--- config.mk ---
export PLATFORM = ihp-sg13g2
export DESIGN_NAME = alu_op_sequencer
export DESIGN_NICKNAME = d
export VERILOG_FILES = /design/src/rtl/alu_op_sequencer.sv
export SDC_FILE = /design/constraint.sdc
export NUM_CORES = 1
export LEC_CHECK = 0
export ABC_AREA = 1
export BUFFER_PORTS_ARGS = -buffer_cell sg13g2_buf_2
export CORE_ASPECT_RATIO = 0.8
export CORE_UTILIZATION = 45
export CTS_CLUSTER_SIZE = 7
export DETAILED_ROUTE_END_ITERATION = 8
export GPL_ROUTABILITY_DRIVEN = 0
export PLACE_DENSITY = 0.78
export SETUP_SLACK_MARGIN = 0.5
export SYNTH_ARGS = -nofsm -noshare
export SYNTH_HDL_FRONTEND = slang
export SYNTH_SLANG_ARGS = --single-unit
export TNS_END_PERCENT = 30
--- constraint.sdc ---
create_clock -name clk -period 1.2 [get_ports clk]
set_input_delay 0.24 -clock clk [delete_from_list [all_inputs] [get_ports clk]]
set_output_delay 0.24 -clock clk [all_outputs]
set_load 0.01 [all_outputs]
--- src/rtl/alu_op_sequencer.sv ---
// alu_op_sequencer: round-robin two-requester sequencer driving the ALU operand muxes, opcode and write-back.
// Optional build macro DIVZERO_CHK_EN: divide-by-zero returns an error response without executing.
module alu_op_sequencer #(
   parameter int N       = 16,
   parameter int MUL_LAT = 3,
   parameter int DIV_LAT = 8
) (
   input  logic             clk,
   input  logic             clr,
   input  logic [1:0]       req_valid,
   output logic [1:0]       req_ready,
   input  logic [4:0]       req_cmd0,
   input  logic [4:0]       req_cmd1,
   input  logic [N-1:0]     req_a0,
   input  logic [N-1:0]     req_b0,
   input  logic [N-1:0]     req_a1,
   input  logic [N-1:0]     req_b1,
   output logic [N-1:0]     op_a,
   output logic [N-1:0]     op_b,
   input  logic [N-1:0]     acc_in,
   output logic [1:0]       sa,
   output logic [1:0]       sb,
   output logic [3:0]       so,
   input  logic [2*N-1:0]   res,
   input  logic             ovf,
   output logic             acc_en,
   output logic             rsp_valid,
   input  logic             rsp_ready,
   output logic             rsp_id,
   output logic [2*N-1:0]   rsp_data,
   output logic             rsp_ovf,
   output logic             rsp_err
);

   localparam int LAT_MAX = (MUL_LAT > DIV_LAT) ? MUL_LAT : DIV_LAT;
   localparam int CW      = (LAT_MAX > 1) ? $clog2(LAT_MAX) : 1;

   localparam logic [3:0] OP_MULT = 4'd2;
   localparam logic [3:0] OP_DIV  = 4'd3;
   localparam logic [3:0] OP_LAST = 4'd11;

   typedef enum logic [2:0] {
      IDLE = 3'd0,
      LOAD = 3'd1,
      EXEC = 3'd2,
      WB   = 3'd3,
      RESP = 3'd4
   } state_t;

   state_t           state_r, state_nxt_s;
   logic             last_r, last_nxt_s;
   logic [CW-1:0]    cnt_r, cnt_nxt_s;
   logic [4:0]       cmd_r, cmd_nxt_s;
   logic [N-1:0]     op_a_nxt_s, op_b_nxt_s;
   logic [1:0]       sa_nxt_s, sb_nxt_s;
   logic [3:0]       so_nxt_s;
   logic             acc_en_nxt_s, rsp_valid_nxt_s, rsp_id_nxt_s;
   logic             rsp_ovf_nxt_s, rsp_err_nxt_s;
   logic [2*N-1:0]   rsp_data_nxt_s;
   logic             grant_s, grant_id_s, divzero_s;
   logic [4:0]       sel_cmd_s;
   logic [N-1:0]     sel_a_s, sel_b_s;

   // EXEC occupancy minus one, loaded into the down-counter on leaving LOAD.
   function automatic logic [CW-1:0] lat_m1(input logic [3:0] op);
      case (op)
         OP_MULT: lat_m1 = CW'(MUL_LAT - 1);
         OP_DIV:  lat_m1 = CW'(DIV_LAT - 1);
         default: lat_m1 = {CW{1'b0}};
      endcase
   endfunction

`ifdef DIVZERO_CHK_EN
   assign divzero_s = (cmd_r[3:0] == OP_DIV) &&
                      ((cmd_r[4] ? acc_in : op_b) == {N{1'b0}});
`else
   logic unused_s;
   assign divzero_s = 1'b0;
   assign unused_s  = ^{acc_in, cmd_r[4]};
`endif

   // Round-robin pick: on contention the requester not granted last wins.
   always_comb begin
      grant_s    = 1'b0;
      grant_id_s = 1'b0;
      if (req_valid == 2'b11) begin
         grant_s    = 1'b1;
         grant_id_s = ~last_r;
      end else if (req_valid[1]) begin
         grant_s    = 1'b1;
         grant_id_s = 1'b1;
      end else if (req_valid[0]) begin
         grant_s    = 1'b1;
         grant_id_s = 1'b0;
      end else begin
         grant_s    = 1'b0;
         grant_id_s = 1'b0;
      end
      sel_cmd_s = grant_id_s ? req_cmd1 : req_cmd0;
      sel_a_s   = grant_id_s ? req_a1   : req_a0;
      sel_b_s   = grant_id_s ? req_b1   : req_b0;
   end

   // Accept pulse is combinational so it lands in the same cycle the grant is registered.
   always_comb begin
      req_ready = 2'b00;
      if (clr && (state_r == IDLE) && grant_s) begin
         req_ready = grant_id_s ? 2'b10 : 2'b01;
      end else begin
         req_ready = 2'b00;
      end
   end

   // Next state plus next values of every registered output.
   always_comb begin
      state_nxt_s     = state_r;
      last_nxt_s      = last_r;
      cnt_nxt_s       = cnt_r;
      cmd_nxt_s       = cmd_r;
      op_a_nxt_s      = op_a;
      op_b_nxt_s      = op_b;
      sa_nxt_s        = 2'b00;
      sb_nxt_s        = 2'b00;
      so_nxt_s        = 4'd0;
      acc_en_nxt_s    = 1'b0;
      rsp_valid_nxt_s = 1'b0;
      rsp_id_nxt_s    = rsp_id;
      rsp_data_nxt_s  = rsp_data;
      rsp_ovf_nxt_s   = rsp_ovf;
      rsp_err_nxt_s   = rsp_err;
      case (state_r)
         IDLE: begin
            if (grant_s) begin
               last_nxt_s   = grant_id_s;
               cmd_nxt_s    = sel_cmd_s;
               op_a_nxt_s   = sel_a_s;
               op_b_nxt_s   = sel_b_s;
               rsp_id_nxt_s = grant_id_s;
               if (sel_cmd_s[3:0] > OP_LAST) begin
                  state_nxt_s     = RESP;
                  rsp_valid_nxt_s = 1'b1;
                  rsp_data_nxt_s  = {(2*N){1'b0}};
                  rsp_ovf_nxt_s   = 1'b0;
                  rsp_err_nxt_s   = 1'b1;
               end else begin
                  state_nxt_s = LOAD;
                  sa_nxt_s    = 2'b01;
                  sb_nxt_s    = sel_cmd_s[4] ? 2'b11 : 2'b01;
                  so_nxt_s    = sel_cmd_s[3:0];
               end
            end else begin
               state_nxt_s = IDLE;
            end
         end
         LOAD: begin
            if (divzero_s) begin
               state_nxt_s     = RESP;
               rsp_valid_nxt_s = 1'b1;
               rsp_data_nxt_s  = {(2*N){1'b1}};
               rsp_ovf_nxt_s   = 1'b0;
               rsp_err_nxt_s   = 1'b1;
            end else begin
               state_nxt_s = EXEC;
               cnt_nxt_s   = lat_m1(cmd_r[3:0]);
               so_nxt_s    = cmd_r[3:0];
            end
         end
         EXEC: begin
            // Opcode stays on so through WB so res is still valid when captured.
            so_nxt_s = cmd_r[3:0];
            if (cnt_r == {CW{1'b0}}) begin
               state_nxt_s  = WB;
               acc_en_nxt_s = 1'b1;
            end else begin
               cnt_nxt_s = cnt_r - {{(CW-1){1'b0}}, 1'b1};
            end
         end
         WB: begin
            state_nxt_s     = RESP;
            rsp_valid_nxt_s = 1'b1;
            rsp_data_nxt_s  = res;
            rsp_ovf_nxt_s   = ovf;
            rsp_err_nxt_s   = 1'b0;
         end
         RESP: begin
            if (rsp_ready) begin
               state_nxt_s = IDLE;
            end else begin
               rsp_valid_nxt_s = 1'b1;
            end
         end
         default: begin
            state_nxt_s = IDLE;
         end
      endcase
   end

   // State and registered outputs; clr abandons any operation in flight.
   always_ff @(posedge clk) begin
      if (!clr) begin
         state_r   <= IDLE;
         last_r    <= 1'b1;
         cnt_r     <= {CW{1'b0}};
         cmd_r     <= 5'd0;
         op_a      <= {N{1'b0}};
         op_b      <= {N{1'b0}};
         sa        <= 2'b10;
         sb        <= 2'b10;
         so        <= 4'd0;
         acc_en    <= 1'b0;
         rsp_valid <= 1'b0;
         rsp_id    <= 1'b0;
         rsp_data  <= {(2*N){1'b0}};
         rsp_ovf   <= 1'b0;
         rsp_err   <= 1'b0;
      end else begin
         state_r   <= state_nxt_s;
         last_r    <= last_nxt_s;
         cnt_r     <= cnt_nxt_s;
         cmd_r     <= cmd_nxt_s;
         op_a      <= op_a_nxt_s;
         op_b      <= op_b_nxt_s;
         sa        <= sa_nxt_s;
         sb        <= sb_nxt_s;
         so        <= so_nxt_s;
         acc_en    <= acc_en_nxt_s;
         rsp_valid <= rsp_valid_nxt_s;
         rsp_id    <= rsp_id_nxt_s;
         rsp_data  <= rsp_data_nxt_s;
         rsp_ovf   <= rsp_ovf_nxt_s;
         rsp_err   <= rsp_err_nxt_s;
      end
   end

endmodule

# Yosys cells after proc, flatten, opt, wreduce, memory -nomap -nowiden
# Cells that the tools add are included.
word_totals:
  reg_bits: 88
  out_inout_bits: 79
  input_bits: 128
  word_cells: 89
op_classes:
  reduce_logical: 14
  n_bitwise: 4
  n_eq_ne: 12
  add_sub_neg: 1
  n_lt_le_gt_ge: 1
  mux: 40
op_table:
  columns: ["op", "count"]
  rows:
  - ["32-bit 2-to-1 mux", 2]
  - ["32-bit one-hot mux with 2 select lines", 1]
  - ["16-bit 2-to-1 mux", 2]
  - ["3-bit 2-to-1 mux", 5]
  - ["3-bit one-hot mux with 5 select lines", 1]
  - ["1-bit 2-to-1 mux", 14]
  - ["2-bit 2-to-1 mux", 6]
  - ["3-bit one-hot mux with 2 select lines", 2]
  - ["4-bit by 2-bit equality test with 1-bit output (second input constant)", 2]
  - ["4-bit 2-to-1 mux", 2]
  - ["2-bit != test (second input constant)", 4]
  - ["4-bit one-hot mux with 2 select lines", 1]
  - ["2-bit AND reduction", 4]
  - ["3-bit by 2-bit equality test with 1-bit output (second input constant)", 2]
  - ["3-bit logical NOT", 2]
  - ["3-bit AND reduction", 2]
  - ["5-bit 2-to-1 mux", 1]
  - ["4-bit greater-than comparator (second input constant)", 1]
  - ["1-bit NOT", 4]
  - ["1-bit one-hot mux with 2 select lines", 2]
  - ["2-bit nonzero test", 2]
  - ["4-bit OR reduction", 1]
  - ["3-bit by 1-bit equality test with 1-bit output (second input constant)", 1]
  - ["3-bit equality test (second input constant)", 1]
  - ["other kinds (6)", 7]

# Logic depth before layout (Yosys ltp)
depth:
  ltp_word: 7
  mapped_depth: 12
  ltp_nobuf: 8

# Worst setup path before layout
# Ideal clock, no wire load.
synth_timing:
  path_kind: "register to register"
  start: "register state_r[0]"
  end: "register rsp_data[24]"
  slack_ns: 0.078
  setup_time_ns: 0.118
  t_required_ns: 1.082
  stages_incl_launch_ff: 13
  t_arrival_ns: 1.004
  synth_period_minus_slack_ns: 1.122
  path_buffers: 5
  path_cell_list: "dfrbpq_1 nor2_2 nand2_1 buf_4 a21oi_2 buf_4 nand3_1 buf_4 nand2_2 buf_8 buf_8 nand2_1 nor2b_1"
synth_via:
  elab_chain_len: 3
  word_cells_on_any_way: 7
  classes_between: "eq/ne: 3; mux: 1; reduce/logical: 3"
synth_lines:
  columns: ["element", "line_no", "source"]
  rows:
  - ["start, declared", "50", "state_t state_r, state_nxt_s;"]
  - ["start signal, assigned", "217", "state_r <= state_nxt_s;"]
  - ["3-bit logical NOT / 3-bit by 2-bit equality test with 1-bit output (equally long branches)", "131", "case (state_r)"]
  - ["2-bit by 1-bit != test with 1-bit output (no source line), or another cell as far along", null, null]
  - ["3-bit AND reduction (no source line)", null, null]
  - ["end signal, assigned", "213", "rsp_data <= {(2*N){1'b0}};"]
  - ["end signal, assigned", "229", "rsp_data <= rsp_data_nxt_s;"]
  - ["end, declared", "30", "output logic [2*N-1:0] rsp_data,"]
# Parallel ways exist; a longest one is shown, timed or not.
# A chain may end at the register's enable or synchronous reset.

# Worst setup path after layout
layout_timing:
  start: "register state_r[1]"
  end: "register rsp_data[17]"
# The elaborated chain is that of the path after synthesis.

==> summary.md <==
| Metric | Value |
|---|---|
| Initial Utilization | 0.4644 |
| Final setup fails | 37 |
| Fin nets | 1,046 |
| Clock Latency Late Sink | 300 ps |
| Seq cells post-synth | a little under 90 |
| Max_cap viols | 0 |
| Hold_ws | 122.3 ps |
| CTS Buf Count | 17 |
| # Taps | 0 |
| RSZ-0062 raised after global routing | true |
| Syn. warnings | 1 |
| First-pass iteration count of the detailed router | 4 |
| Die X | around 190 microns |
| Final worst path period share | 1.095 |
| Fin worst setup slack | -113.7 ps |
| Metal2 WL | 11,930 microns |
| Internal Power | roughly 0.0086 W |
| Fillers | ~800 |
| Antenna Nets Post-Route | 0 |
| H-Tree Level Count | 4 |
| Pwr Total | between 0.01 and 0.015 W |
| Layout Cells excl Fill | ~930 |
| Port-buffer cells | 190 |
| Pwr dens | roughly 900 nW/um^2 |
| Max-fanout violation count | 1 |
| Failing checks | fanout limit, setup timing |
| Synth Instances | around 560 |
| Slowest-stage cell, CP | dfrbpq_2 |
| CP dominant cell by count | nand2_2 |
| Setup WS pre-CTS | -142.9 ps |
| Clock-pin slew on the worst setup and hold paths | around 30 ps |
| Synth cell types | 21 |
| GRT overflow | 0 |
| TNS Setup | -3607 ps |
| Layout cell share with drive strength beyond 1 | 0.3631 |
| Wire length on Metal4 | 687 microns |
| Io pins | 207 |
| Sequential-to-total area share from yosys stat | 0.5273 |
| Tightest Pin Transition | 205.9 ps |
| TritonCTS clock tree | done |
| Die ar. | between 20,000 and 30,000 sq um |
| Metal3 wirelength from detailed routing | just over 9000 microns |
| Largest net degree at the start of global routing | 17 |
| Final Skew | about 5.3 ps |
| Psw | ~0.0028 W |
| Clk sinks | just under 90 |
| Setup Crit Path Kind | reg2reg |
| Number of global-route vias before repair | 4,963 |
| Initial antenna violation count | 0 |
| Outcome | complete, but fails checks |
| Pins Over Slew Limit | 0 |
| Post-placement cell count | 880 |
| DRT Wirelength | 21,850 microns |
| Via-to-Cell Ratio | 5.112 |
| Comb power frac | 0.285 |
| Highest fanout seen on the critical path | 8 |
| Worst path cell trace | nor2_2 > nand2_2 > a21oi_2 > buf_1 > nand3_1 > buf_4 > nand2_2 > buf_8 > nand2_2 > nor2b_1 |
| CP peak stage delay | about 190 ps |
| Hold Vio Cnt, Final | 0 |
| Startpoint Class | flop |
| Tmin final | 1314 ps |
| Synthesized area | a little over 8000 sq um |
| Type of the worst min-delay path | in2reg |
| First-pass GRT wire length | about 33,000 microns |
| Synth Area per Inst | approximately 15 sq um |
| Drt wl/cell | between 20 and 25 microns |
| Detail Placement HPWL | 16,780 microns |
| First DRT Iteration DRCs | 190 |
| Lkg Pwr | approximately 420 nW |
| Drt drc | 0 |
| Core area | roughly 18,000 sq um |
| Rows | 31 |
| Relative slew slack | 0.9179 |
| Worst Path Required | approximately 1400 ps |
| Die Y | between 150 and 200 microns |
| Sw frac | 0.2472 |
| Data arrival, critical path | about 1500 ps |
| Via count | around 4,800 |
| Worst-case clock buffer depth | 2 |
| Layout area overhead | 55.17% |
| Commonest non-fill, non-tap cell in the layout | buf_2 |
| Reg power frac | 0.449 |
| Most frequent cells in the layout | buf_2, nand2_1, tiehi |
| Worst VDD drop | 0.02472 V |
| Clock share of power | 0.266 |
| Root Buffer | buf_8 |
| GRT Overall Usage | 0.09960 |
| R2R setup slack | -110 ps |
| Max frequency | approximately 0.76 GHz |
| Ant. Diodes | 0 |
| Worst setup EP type | flop |
flip-flops by register name (all words and copies together), names as in the netlist, 2 cells and up:
| name | count |
|---|---|
| rsp_data | 32 |
| sa | 2 |
| state_r | 3 |
| cnt_r | 3 |
| op_a | 16 |
| sb | 2 |
| cmd_r | 4 |
| op_b | 16 |
| so | 4 |
final timing paths:
check	depth (start not counted)	end	from
hold / removal	3	op_a[6]	req_a0[6]
setup / recovery	10	rsp_data[17]	state_r[1]
setup reg to reg	10	rsp_data[17]	state_r[1]
hold reg to reg	2	cmd_r[2]	cmd_r[2]
power groups by stage:
stage	clock network [W]	logic, W	registers (W)
after CTS	0.00308	0.00310	0.00509
after global placement	0	0.00243	0.00505
after floorplan	0	0.00135	0.00514
after detailed placement	0	0.00251	0.00508
final	0.00303	0.00325	0.00512
after global routing	0.00320	0.00355	0.00516
worst max-delay path: cells and delay by family, from the launching register on:
family / cells / cell delay [ps]
DFF: 1 / 190
buffers and inverters: 3 / 370
AOI/OAI and AO/OA: 1 / 110
and+or+nand+nor: 6 / 530
cells in the mapped netlist (all sizes together):
cell / instances / share of area
a21oi: 81 / 0.091
and3: 1 / 0.0016
buf: 42 / 0.049
dfrbpq: 88 / 0.53
inv: 50 / 0.034
nand2: 156 / 0.14
nand2b: 6 / 0.0067
nand3: 42 / 0.047
nand3b: 1 / 0.0016
nor2: 16 / 0.015
nor2b: 36 / 0.040
nor3: 6 / 0.0067
o21ai: 37 / 0.041
tiehi: 1 / 0.00089
logic make-up after synthesis:
| family | synth area share |
|---|---|
| compound gates | 0.1316 |
| other cells | 0.0008877 |
| simple gates | 0.2574 |
| buf+inv | 0.08278 |
| flops | 0.5273 |
what timing repair did:
| item | 4_1_cts | 5_1_grt |
|---|---|---|
| endpoints found under the setup margin | 166 | 166 |
| pin swaps | 13 | 6 |
| hold buffers | 0 | 0 |
| setup buffers | 17 | 2 |
| resized for setup | 109 | 27 |
area by class of cell:
type | instances | area [sq um] | share of cell area
clock inverters | 8 | 43.55 | 0.003432
inverters | 50 | 277.6 | 0.02188
clock buffers | 24 | 800.2 | 0.06307
repair buffers | 291 | 3190 | 0.2514
tie cells | 88 | 638.7 | 0.05034
multi-input cells | 382 | 3382 | 0.2666
flip-flops and latches | 88 | 4355 | 0.3432
routing by layer:
| metal | part of all wire | vias up | global-route usage |
|---|---|---|---|
| Metal1 | - | 2502 | - |
| Metal2 | 0.55 | 2143 | 0.2522 |
| Metal3 | 0.42 | 114 | 0.1541 |
| Metal4 | 0.031 | 0 | 0.002488 |
| Metal5 | 0 | - | 0 |
through the flow:
stage                     cell area [sq um]  utilization
final                                 12690       0.7206
after global routing                  12690       0.7206
after CTS                             12480       0.7092
after detailed placement              10900       0.6191
after global placement                10900       0.6191
after floorplan                        8820            -
No activity file was read; power rests on OpenSTA's default activity.
